[config.mk]
export PLATFORM = asap7
export DESIGN_NAME = decode_iqueue
export DESIGN_NICKNAME = d
export VERILOG_FILES = /design/src/rtl/decode_iqueue.sv
export SDC_FILE = /design/constraint.sdc
export NUM_CORES = 1
export LEC_CHECK = 0
export ABC_AREA = 1
export ABC_CLOCK_PERIOD_IN_PS = 310
export BUFFER_PORTS_ARGS = -buffer_cell BUFx2_ASAP7_75t_R
export CORE_MARGIN = 1.5
export CORE_UTILIZATION = 55
export CORNER = BC
export DETAILED_ROUTE_END_ITERATION = 8
export PLACE_DENSITY_LB_ADDON = 0.08
export SYNTH_ARGS = -nofsm -noshare
export SYNTH_HDL_FRONTEND = slang
export SYNTH_SLANG_ARGS = --single-unit
[constraint.sdc]
# times in ps, capacitances in fF
create_clock -name clk -period 310 [get_ports clk]
set_input_delay 15.5 -clock clk [delete_from_list [all_inputs] [get_ports clk]]
set_output_delay 15.5 -clock clk [all_outputs]
set_load 3 [all_outputs]
[src/rtl/decode_iqueue.sv]
// decode_iqueue: DEPTH-entry fetch-to-decode FIFO of {hit, predBJ, pc, instr} records
// Ports: clk/reset (async, active-high); fetch side push_F, buffIn_D, full_F;
// decode side stall_D, flush_DF, mispred_D and head outputs valid_D, count_D,
// hit_D, predBJ_D, pc_D, instr_D, rs_D/rt_D/rd_D; ovf_D pulses after a dropped push.
module decode_iqueue #(
  parameter int WIDTH = 32,
  parameter int DEPTH = 4,
  parameter int CNTW  = $clog2(DEPTH+1)
) (
  input  logic               clk,
  input  logic               reset,
  input  logic               push_F,
  input  logic [2*WIDTH+1:0] buffIn_D,
  input  logic               stall_D,
  input  logic               flush_DF,
  input  logic               mispred_D,
  output logic               full_F,
  output logic               valid_D,
  output logic [CNTW-1:0]    count_D,
  output logic               hit_D,
  output logic               predBJ_D,
  output logic [WIDTH-1:0]   pc_D,
  output logic [WIDTH-1:0]   instr_D,
  output logic [4:0]         rs_D,
  output logic [4:0]         rt_D,
  output logic [4:0]         rd_D,
  output logic               ovf_D
);
  localparam int RW = 2*WIDTH+2;
  localparam int PW = $clog2(DEPTH);
  logic [RW-1:0]   mem_q [DEPTH];
  logic [PW-1:0]   rd_q, rd_d, wr_q, wr_d;
  logic [CNTW-1:0] cnt_q, cnt_d;
  logic            ovf_q, ovf_d;
  logic            pop, push_ok, we, misp;
  function automatic logic [PW-1:0] inc(input logic [PW-1:0] p);
    return (p == PW'(DEPTH-1)) ? '0 : p + 1'b1;
  endfunction
  assign valid_D = cnt_q != '0;
  assign full_F  = cnt_q == CNTW'(DEPTH);
  assign count_D = cnt_q;
  assign ovf_D   = ovf_q;
  assign pop     = valid_D & ~stall_D;
  assign push_ok = push_F & (~full_F | pop);
  assign misp    = mispred_D & valid_D & ~flush_DF;
  // empty queue presents an all-zero record so decode sees a NOP bubble
  assign {hit_D, predBJ_D, pc_D, instr_D} = valid_D ? mem_q[rd_q] : '0;
  assign rs_D = instr_D[25:21];
  assign rt_D = instr_D[20:16];
  assign rd_D = instr_D[15:11];
  always_comb begin
    we    = ~flush_DF & ~misp & push_ok;
    ovf_d = ~flush_DF & ~misp & push_F & full_F & ~pop;
    rd_d  = flush_DF ? '0 : (pop ? inc(rd_q) : rd_q);
    // a mispredict keeps at most the head, so the write slot restarts just past it
    wr_d  = flush_DF ? '0 : misp ? inc(rd_q) : (push_ok ? inc(wr_q) : wr_q);
    cnt_d = flush_DF ? '0 : misp ? CNTW'(stall_D) : cnt_q + CNTW'(push_ok) - CNTW'(pop);
  end
  always_ff @(posedge clk or posedge reset)
    if (reset) begin
      rd_q  <= '0;
      wr_q  <= '0;
      cnt_q <= '0;
      ovf_q <= 1'b0;
    end else begin
      rd_q  <= rd_d;
      wr_q  <= wr_d;
      cnt_q <= cnt_d;
      ovf_q <= ovf_d;
    end
  always_ff @(posedge clk)
    if (we) mem_q[wr_q] <= buffIn_D;
endmodule

Yosys cells after proc, flatten, opt, wreduce, memory -nomap -nowiden. Memories as Yosys holds them, arrays and structs flattened. Cells that the tools add are included.

RAM bits: 264. Output and inout bits: 87. Logic and storage cells: 42. Bits in registers: 8. Memories kept: 1. Bits of input ports: 72.

Add/subtract/negate cells: 4. Bitwise gates (word level): 15. Mux-type cells: 12. Reductions and logical operators: 3. Equal/unequal tests: 3.

Memories: mem_q (words 4, width 66, rd ports 1, clocked after Yosys merged registers in 0, write ports 1, RTL line 31) `logic [RW-1:0] mem_q [DEPTH];`.

Operators by type and width (number): $mux W66 (1); $mux W2 (7); $and A1 B1 Y1 (9); $mux W3 (2); $reduce_bool A3 Y1 (2); $not A1 Y1 (5); $add A2 B1 Y2 const B (2); $eq A2 B2 Y1 const B (2); $add A3 B1 Y3 (1); $eq A3 B3 Y1 const B (1); $sub A3 B1 Y3 (1); $mux W1 (2); $reduce_bool A2 Y1 (1); $or A1 B1 Y1 (1).

Logic depth before layout (Yosys ltp). Gate-level depths: netlist (run 1).

Depth after elaboration: 8. Depth in mapped cells: 9. Gate-level depth less buffers: 8.

Worst setup path after synthesis (run 1). Ideal clock, no wire load.

Path kind: register to register. From: reg cnt_q[0], in the netlist count_D[0]. To: mem mem_q[3][45] in the netlist's numbering. Setup slack: 84.6 ps. Period minus slack after synthesis: 225.4 ps. Arrival time: 210.4 ps. Data required time: 294.9 ps. Library setup time: 15.1 ps. Stages on the path, launching flop included: 9. Path buffers: 2. Path through: DFFASRHQNx1 -> NAND2x2 -> OA21x2 -> NOR2x2 -> AND2x4 -> NAND2x2 -> BUFx6f -> BUFx2 -> OA21x2.

Cells in the longest elaborated chain, start to end: 8. Elaborated cells between the ends (all ways): 13. Those cells by class: 1 x eq/ne; 2 x mux; 9 x bitwise; 1 x reduce/logical.

Ends and longest elaborated chain: start, declared (RTL line 33) `logic [CNTW-1:0] cnt_q, cnt_d;`; start signal, assigned (RTL line 68) `cnt_q <= cnt_d;`; $reduce_bool A3 Y1 (RTL line 39) `assign valid_D = cnt_q != '0;`; $and A1 B1 Y1 (2 in series) (RTL line 45) `assign misp = mispred_D & valid_D & ~flush_DF;`; $not A1 Y1 (RTL line 52) `we = ~flush_DF & ~misp & push_ok;`; $and A1 B1 Y1 (RTL line 52); $and A1 B1 Y1 * (RTL line 52); $mux W1 * (RTL line 72) `if (we) mem_q[wr_q] <= buffIn_D;`; $mux W1 (implied by the code) * (RTL line 72); end, declared (RTL line 31).

Mark *: on every way between the ends. The rest lies on a longest branch, timed or not.

Worst setup path after layout (run 1).
From: reg rd_q[0]. To: out pc_D[7].

Cells in the longest elaborated chain, start to end: 2.

Ends and longest elaborated chain: start, declared (RTL line 32) `logic [PW-1:0] rd_q, rd_d, wr_q, wr_d;`; start signal, assigned (RTL line 66) `rd_q <= rd_d;`; $mem_v2 Z4 W66; $mux W66 (RTL line 47) `assign {hit_D, predBJ_D, pc_D, instr_D} = valid_D ? mem_q[rd_q] : '0;`; end, declared (RTL line 22) `output logic [WIDTH-1:0] pc_D,`.

Every way passes these cells.

==> impl_metrics.py, run 1 <==
metrics = {
    "routing": {
        "first_iter_violations": 194,
        "dr.pass1.iters": 4,
        "ant_nets": 0,
        "via_per_inst": 6.941,
        "wirelength_um": 3816,
        "route.detailed.drc": 0,
        "num_vias": 13473,
        "wl_per_cell_um": 1.966,
    },
    "yosys": {
        "yosysMostFrequentCell": "NAND2x1",
        "synth-seq-cells": 272,
        "synth_common_cells": "NAND2x1, AO21x1, OA21x2",
        "avgSynthCellArea_um2": 0.1339,
        "synth_area_um2": 177.4,
        "yosys_most_used_dff": "DFFHQNx1",
        "synth_top_area_frac": 0.4339,
        "postSynthCellCount": 1325,
        "synth_top_area_cell": "DFFHQNx1",
        "async_reset_ff_frac": 0.02941,
        "synth.area.top_cells": "DFFHQNx1, OA21x2, NAND2x1",
        "seq_area_frac_synth": 0.4510,
        "yosysWarnings": 1,
        "synth.distinct_cells": 24,
    },
    "sta": {
        "hold_slack_ps": 4.376,
        "rsz0062_at_grt": "yes",
        "fin_worst_skew_ps": 6.156,
        "period_share": 0.9879,
        "setup_viol": 0,
        "relSlewSlack": 0.5022,
        "fmax_mhz": 3265,
        "finalWorstPathRequiredPeriod_ps": 306.2,
        "fin_tns_setup_ps": 0,
        "tightest_slew_ps": 159.3,
        "hold_viol": 0,
        "fin_ws_ps": 3.757,
        "final_max_slew_viol_count": 0,
    },
    "die": {
        "die-height_um": 20.96,
        "rows": 66,
        "initial_core_util": 0.5554,
        "die_w_um": 20.96,
        "num_io_pins": 159,
        "die_area_um2": 439.3,
        "core_um2": 319.5,
    },
    "global_route": {
        "grt_overflow": 0,
        "globalRouteTotalUtil": 0.1017,
        "grt_pass1_wl_um": 6029,
        "grt_use_m2": 0.2482,
        "busiest_layer": "M2",
        "grt_pass1_vias": 12481,
        "grt_util_m4": 0.02310,
        "m3_usage": 0.2036,
        "grt_max_degree": 135,
    },
    "cts": {
        "cts_num_sinks": 272,
        "cts_max_level": 1,
        "insertion_delay_ps": 76,
        "cts_buffers": 31,
        "cts_buffer_depth": 3,
        "post-cts-setup-buffer-count": 0,
        "root_buffer": "BUFx4",
        "cts_tree": "done",
        "path_clk_slew_ps": 13,
    },
    "power": {
        "power_density_nw_per_um2": 36570,
        "power.total_uw": 8061,
        "p_leak_uw": 0.1352,
        "peakVddDrop_v": 0.01338,
    },
    "critical_path": {
        "path_max_fanout": 36,
        "slowest_delay_ps": 50,
        "start_kind": "register",
        "path_class": "reg -> out",
        "crit_top_cell": "AO21x1",
        "crit_arrival_ps": 291,
        "worstPathRequired_ps": 295,
        "critPathCaptureType": "output port",
        "path_cells": "INVx3 -> BUFx6f -> AO21x1 -> AO21x1 -> AOI21x1 -> BUFx2",
        "cp_slowest_cell": "DFFASRHQNx1",
    },
    "placement": {
        "io_buffers": 158,
        "post-place-ws_ps": 45.46,
        "place_hpwl_um": 2212,
        "placed_cells": 1532,
        "place.gp.congestion": 0.5485,
    },
    "final_layout": {
        "syn_to_final_growth_pct": 24.23,
        "fin_cells": 1941,
        "num_antenna_cells": 0,
        "nets": 1866,
        "drive_above_1_share": 0.4865,
    },
    "run": {
        "cap_violations": 0,
    },
    "outcome": {
        "status": "complete, no violations",
    },
    "hold_path": {
        "hold_class": "in -> reg",
    },
}
## flip-flops by register name, summed over array words and instances (netlist names)
| signal | cells |
|---|---|
| count_D | 3 |
| mem_q | 264 |
| ovf_D | 1 |
| rd_q | 2 |
| wr_q | 2 |
## power by group
group          switching (uW)  internal, uW
logic                    1940          2130
registers                 468          2540
clock network             453           520
total                    2860          5200
## metal layers
metal | up-vias | share of wire | wire, um
M1 | 5399 | - | -
M2 | 7293 | 0.41 | 1563
M3 | 660 | 0.47 | 1808
M4 | 121 | 0.086 | 329
M5 | 0 | 0.030 | 115
M6 | 0 | 0 | 0
M7 | - | 0 | 0
## area by class of cell
type	instances	area, um2
well taps	132	3.849
tie cells	8	0.3499
fillers	1625	99.07
multi-input cells	912	86.72
flip-flops and latches	272	80.02
repair buffers	550	41.87
clock buffers	46	6.561
inverters	19	0.8894
clock inverters	2	0.1458
## critical path: cells and delay by family, from the launching register on
kind / cells / cell delay [ps]
flip-flops: 1 / 50
AO/OA/AOI/OAI: 3 / 53
buffers and inverters: 3 / 84
## placed cells by master, fill, tap and decap left out, types with 5 or more instances in the layout
master	synthesis	routed
AND3x1	6	6
AO21x1	266	266
AOI21x1	70	70
BUFx2	94	528
BUFx3	15	13
BUFx4f	2	7
BUFx6f	10	14
BUFx8	0	28
DFFASRHQNx1	8	8
DFFHQNx1	264	264
INVx1	18	16
NAND2x1	275	275
NAND2x2	5	5
NOR2x1	7	6
OA21x2	266	266
OAI21x1	5	5
TIEHIx1	1	8
## repair_timing
item                                   4_1_cts  5_1_grt
gates resized for setup                      0        4
setup endpoints to repair                    0       38
hold buffers                               318       43
endpoints found under the hold margin      280       42
## logic make-up (layout without fill, tap and decap cells)
kind of cell	after synthesis	in the layout	synth area share
simple gates	300	300	0.1507
compound gates	610	610	0.3359
flops	272	272	0.4510
buf+inv	140	617	0.06032
xor+xnor	2	2	0.001808
other cells	1	8	0.0002465
## final timing paths
check,from,end,slack [ps],cells past startpoint
min in group asynchronous,reset,ovf_D$_DFF_PP0_,14,8
worst max-delay path,rd_q[0]$_DFFE_PP0P_,pc_D[7],4,6
worst max register to register,count_D[0]$_DFF_PP0_,mem_q[1][30]$_DFFE_PP_,9,10
max in group asynchronous,reset,wr_q[0]$_DFFE_PP0P_,278,8
worst min-delay path,buffIn_D[20],mem_q[1][20]$_DFFE_PP_,4,6
worst min register to register,mem_q[1][20]$_DFFE_PP_,mem_q[1][20]$_DFFE_PP_,45,2
## through the flow
step | utilization | instance area [um2]
4_1_cts | 0.6798 | 217.2
5_1_grt | 0.6899 | 220.4
6_report | 0.6899 | 220.4
3_3_place_gp | 0.5862 | 187.3
2_1_floorplan | - | 177.7
3_5_place_dp | 0.5862 | 187.3
Power figures use the tool's default switching activity.
==> inputs of run 2 (changes only) <==
--- a/config.mk
+++ b/config.mk
@@ -6,13 +6,15 @@
 export NUM_CORES = 1
 export LEC_CHECK = 0
 export ABC_AREA = 1
-export ABC_CLOCK_PERIOD_IN_PS = 310
+export ABC_CLOCK_PERIOD_IN_PS = 300
 export BUFFER_PORTS_ARGS = -buffer_cell BUFx2_ASAP7_75t_R
 export CORE_MARGIN = 1.5
 export CORE_UTILIZATION = 55
 export CORNER = BC
 export DETAILED_ROUTE_END_ITERATION = 8
 export PLACE_DENSITY_LB_ADDON = 0.08
+export SETUP_SLACK_MARGIN = 30.0
 export SYNTH_ARGS = -nofsm -noshare
 export SYNTH_HDL_FRONTEND = slang
 export SYNTH_SLANG_ARGS = --single-unit
+export TNS_END_PERCENT = 30
==> constraint.sdc (replaced) <==
# times in ps, capacitances in fF
create_clock -name clk -period 300 [get_ports clk]
set_input_delay 15 -clock clk [delete_from_list [all_inputs] [get_ports clk]]
set_output_delay 15 -clock clk [all_outputs]
set_load 3 [all_outputs]
==> run 2 against run 1 <==
Compared with the run above: final cell count fell by 0.26%; critical endpoint is now pc_D[1]; die area did not move; combinational power rose by 6.4%; global-route usage rose by 0.43 points; highest routed layer unchanged; largest power group unchanged; count of clock-buffer cells in the layout rose by 9; register-to-register slack improved by 27 ps; worst hold slack got worse by 1.3 ps; sequential power rose by 3%.
==> impl_metrics.py, run 2 (synthesis gave the netlist of run 1 again) <==
metrics = {
    "outcome": {
        "status": "complete, no violations",
    },
    "routing": {
        "first_iter_violations": 160,
        "ant_nets": 0,
        "dr.pass1.iters": 4,
        "wl_per_cell_um": 2.095,
        "route.detailed.drc": 0,
        "m4_length_um": 408,
        "via_per_inst": 7.165,
        "m2_length_um": 1579,
        "wirelength_um": 4055,
        "num_vias": 13871,
        "route.m3.wl_um": 1959,
    },
    "sta": {
        "fmax_mhz": 3716,
        "final_max_slew_viol_count": 0,
        "fin_tns_setup_ps": 0,
        "setup_viol": 0,
        "hold_viol": 0,
        "rsz0062_at_grt": "yes",
        "finalWorstPathRequiredPeriod_ps": 269.1,
        "fin_worst_skew_ps": 4.325,
        "period_share": 0.8970,
        "relSlewSlack": 0.6413,
        "tightest_slew_ps": 114.8,
    },
    "die": {
        "rows": 66,
        "die_w_um": 20.96,
        "die_area_um2": 439.3,
        "die-height_um": 20.96,
        "num_io_pins": 159,
        "core_um2": 319.5,
        "initial_core_util": 0.5554,
    },
    "power": {
        "peakVddDrop_v": 0.01266,
        "p_leak_uw": 0.1396,
        "power_density_nw_per_um2": 38560,
        "power.total_uw": 8590,
    },
    "critical_path": {
        "crit_top_cell": "AO21x1",
        "crit_arrival_ps": 254,
        "worstPathRequired_ps": 285,
        "path_cells": "BUFx6f -> AO21x1 -> AO21x1 -> AOI21x1 -> BUFx2",
        "path_class": "reg -> out",
        "path_max_fanout": 67,
        "reg2reg_depth": 8,
        "slowest_delay_ps": 48,
        "start_kind": "register",
        "cp_slowest_cell": "DFFASRHQNx1",
        "critPathCaptureType": "output port",
    },
    "cts": {
        "path_clk_slew_ps": 11,
        "root_buffer": "BUFx4",
        "cts_num_sinks": 272,
        "cts_max_level": 2,
        "cts_tree": "done",
        "insertion_delay_ps": 68,
        "cts_buffers": 34,
        "cts_buffer_depth": 3,
    },
    "final_layout": {
        "syn_to_final_growth_pct": 25.56,
        "final_common_cell": "BUFx2",
        "largest_reg_flops": 264,
        "largest-register": "mem_q",
        "nets": 1857,
        "num_antenna_cells": 0,
        "layout_common_cells": "BUFx2, NAND2x1, OA21x2, AO21x1, DFFHQNx1",
        "drive_above_1_share": 0.4850,
    },
    "hold_path": {
        "hold_class": "in -> reg",
        "min_path_cells": 5,
    },
    "global_route": {
        "grt_max_degree": 135,
        "grt_pass1_vias": 12753,
        "globalRouteTotalUtil": 0.1060,
        "grt_overflow": 0,
        "grt_pass1_wl_um": 6241,
    },
    "run": {
        "cap_violations": 0,
    },
    "placement": {
        "io_buffers": 158,
        "place.gp.congestion": 0.5436,
        "place_hpwl_um": 2224,
    },
}
==> run 2: cell count changes in the layout (fill, tap and decap cells not counted), moves of 2 or more <==
cell / delta
BUFx2: -34
BUFx16f: +2
BUFx12f: +3
BUFx8: +5
BUFx3: +13
BUFx6f: +2
INVx3: -3
BUFx4: +3
==> run 2: per-layer routing <==
layer,vias up,GRT usage,part of all wire
M5,0,0.01930,0.026
M6,0,0,0
M1,5385,-,-
M4,132,0.02586,0.10
M7,-,0,0
M2,7543,0.2522,0.39
M3,811,0.2175,0.48
==> run 2: layout make-up <==
| type | count | area (um2) |
|---|---|---|
| tap | 132 | 3.849 |
| tie | 8 | 0.3499 |
| multi-input combinational | 912 | 86.72 |
| fill | 1673 | 96.71 |
| timing repair inverter | 1 | 0.05832 |
| timing repair buffer | 537 | 42.65 |
| sequential | 272 | 80.02 |
| clock buffer | 55 | 7.990 |
| inverter | 19 | 1.137 |
==> run 2: stage by stage <==
step	area (um2)	setup slack [ps]	cells	hold slack, ps	util
2_1_floorplan	177.7	74.59	1332	12.27	-
4_1_cts	219.6	31.70	1916	-5.732	0.6874
5_1_grt	222.8	21.90	1936	0.08572	0.6973
3_3_place_gp	187.5	41.63	1536	26.59	0.5869
3_5_place_dp	187.5	39.09	1536	26.36	0.5869
6_report	222.8	30.90	1936	3.084	0.6973
==> run 2: path summary, 6_finish.rpt <==
| path | to | slack [ps] | from |
|---|---|---|---|
| setup / recovery | pc_D[1] | 31 | rd_q[1]$_DFFE_PP0P_ |
| hold / removal | mem_q[2][8]$_DFFE_PP_ | 3 | buffIn_D[8] |
| setup reg to reg | mem_q[2][28]$_DFFE_PP_ | 36 | count_D[2]$_DFF_PP0_ |
| hold reg to reg | mem_q[2][41]$_DFFE_PP_ | 45 | mem_q[2][41]$_DFFE_PP_ |
| max in group asynchronous | rd_q[1]$_DFFE_PP0P_ | 276 | reset |
| min in group asynchronous | count_D[2]$_DFF_PP0_ | 9 | reset |
==> run 2: power breakdown <==
part / total, uW / internal, uW / leakage (uW) / switching (uW)
Combinational: 4340 / 2280 / 0.0950 / 2060
Sequential: 3110 / 2630 / 0.0380 / 483
Clock: 1130 / 653 / 0.00665 / 482
==> run 2: repair_timing <==
action,4_1_cts,5_1_grt
hold buffers,320,7
setup buffers,4,7
endpoints found under the hold margin,280,9
endpoints found under the setup margin,81,70
gates cloned,1,6
pin swaps,0,8
resized for setup,9,18
==> run 2: critical path, delay by kind of cell, from the launching register on <==
family                 cells  cell delay (ps)
buffers and inverters      2               51
AOI/OAI and AO/OA          3               57
DFF                        1               48
==> inputs of run 3 (changes only) <==
--- a/config.mk
+++ b/config.mk
@@ -9,7 +9,7 @@
 export ABC_CLOCK_PERIOD_IN_PS = 300
 export BUFFER_PORTS_ARGS = -buffer_cell BUFx2_ASAP7_75t_R
 export CORE_MARGIN = 1.5
-export CORE_UTILIZATION = 55
+export CORE_UTILIZATION = 59
 export CORNER = BC
 export DETAILED_ROUTE_END_ITERATION = 8
 export PLACE_DENSITY_LB_ADDON = 0.08
==> run 3 against run 2 <==
Compared with the run above: global-route usage is 0.55 points higher; critical path depth stayed put; routed wire length is 0.47% lower; clock power hardly changed; combinational power hardly changed.
==> impl_metrics.py, run 3 (synthesis gave the netlist of run 1 again) <==
metrics = {
    "outcome": {
        "status": "complete, no violations",
    },
    "sta": {
        "tightest_slew_ps": 109.2,
        "fin_worst_skew_ps": 8.065,
        "final_max_slew_viol_count": 0,
        "fmax_mhz": 3721,
        "period_share": 0.8957,
        "setup_viol": 0,
        "hold_viol": 0,
        "rsz0062_at_grt": "yes",
        "fin_tns_setup_ps": 0,
        "relSlewSlack": 0.6589,
        "finalWorstPathRequiredPeriod_ps": 268.7,
    },
    "final_layout": {
        "multi_input_area_um2": 86.72,
        "syn_to_final_growth_pct": 25.94,
        "drive_above_1_share": 0.4910,
        "ff_latch_area_um2": 80.02,
        "layout_common_cells": "BUFx2, NAND2x1, OA21x2, AO21x1, DFFHQNx1",
        "nets": 1875,
        "largest_reg_flops": 264,
        "num_antenna_cells": 0,
        "largest-register": "mem_q",
        "fill_cells": 1498,
        "final_common_cell": "BUFx2",
    },
    "die": {
        "num_io_pins": 159,
        "die-height_um": 20.34,
        "initial_core_util": 0.6036,
        "core_um2": 293.9,
        "die_area_um2": 413.8,
        "die_w_um": 20.34,
        "rows": 63,
    },
    "critical_path": {
        "crit_arrival_ps": 254,
        "path_class": "reg -> out",
        "start_kind": "register",
        "critPathCaptureType": "output port",
        "worstPathRequired_ps": 285,
        "path_max_fanout": 36,
    },
    "routing": {
        "first_iter_violations": 230,
        "via_per_inst": 7.132,
        "dr.pass1.iters": 4,
        "wl_per_cell_um": 2.069,
        "route.detailed.drc": 0,
        "num_vias": 13915,
        "ant_nets": 0,
        "wirelength_um": 4036,
    },
    "placement": {
        "io_buffers": 158,
        "place_hpwl_um": 2178,
        "place.gp.congestion": 0.5344,
    },
    "cts": {
        "root_buffer": "BUFx4",
        "cts_tree": "done",
        "cts_num_sinks": 272,
        "cts_max_level": 1,
        "cts_buffer_depth": 3,
        "path_clk_slew_ps": 14,
        "cts_buffers": 31,
        "insertion_delay_ps": 77,
    },
    "hold_path": {
        "hold_class": "in -> reg",
    },
    "run": {
        "cap_violations": 0,
    },
    "power": {
        "power.total_uw": 8570,
        "power_density_nw_per_um2": 38350,
        "peakVddDrop_v": 0.01702,
        "p_leak_uw": 0.1393,
    },
    "global_route": {
        "globalRouteTotalUtil": 0.1114,
        "grt_max_degree": 68,
        "grt_pass1_wl_um": 6233,
        "grt_pass1_vias": 13048,
        "grt_overflow": 0,
    },
}
==> run 3: cell type report <==
cell class,instances,share of cell area
Timing Repair Buffer,559,0.1970
Clock buffer,54,0.03432
Inverter,19,0.004176
Multi-Input combinational cell,912,0.3881
Tap cell,126,0.01644
Sequential cell,272,0.3581
Tie cell,8,0.001566
Clock inverter,1,0.0003262
==> run 3: what timing repair did <==
item | CTS | global route
pin swaps | 7 | 23
setup buffers | 7 | 2
hold buffers | 320 | 35
setup endpoints to repair | 81 | 81
gates cloned | 1 | 3
endpoints found under the hold margin | 280 | 28
gates resized for setup | 15 | 38
==> run 3: critical path: stages (launching register included) <==
cell         delay, ps
DFFASRHQNx1         49
NAND2x2             20
NOR2x2              12
BUFx8               31
AOI21x1             20
BUFx2               21
==> run 3: power by group <==
part	switching, uW	total [uW]	internal, uW
sequential	482	3110	2630
clock	485	1110	626
combinational	2060	4350	2290
==> run 3: per-layer routing <==
metal	vias up	global-route usage	routed length [um]
M7	-	0	0
M4	148	0.02540	371
M6	0	0	0
M3	792	0.2380	2015
M5	0	0.02484	142
M2	7551	0.2520	1506
M1	5424	-	-
==> run 3: path summary, 6_finish.rpt <==
kind	from	to	slack (ps)	cells past startpoint
worst min-delay path	buffIn_D[17]	mem_q[0][17]$_DFFE_PP_	5	6
worst max-delay path	count_D[0]$_DFF_PP0_	pc_D[12]	31	5
worst max register to register	count_D[0]$_DFF_PP0_	mem_q[3][39]$_DFFE_PP_	39	9
worst min register to register	mem_q[1][34]$_DFFE_PP_	mem_q[1][34]$_DFFE_PP_	45	2
max in group asynchronous	reset	ovf_D$_DFF_PP0_	273	8
min in group asynchronous	reset	count_D[1]$_DFF_PP0_	11	8
==> run 3: per-stage QoR <==
step / instances / util / setup WS, ps / hold slack, ps / instance area, um2
detailed placement: 1528 / 0.6366 / 40.74 / 25.59 / 187.1
global placement: 1528 / 0.6366 / 44.85 / 24.93 / 187.1
floorplan: 1332 / - / 74.59 / 12.27 / 177.7
finish: 1951 / 0.7602 / 31.29 / 5.304 / 223.5
CTS: 1911 / 0.7462 / 29.21 / -42.71 / 219.3
global route: 1951 / 0.7602 / 21.09 / 0.2720 / 223.5
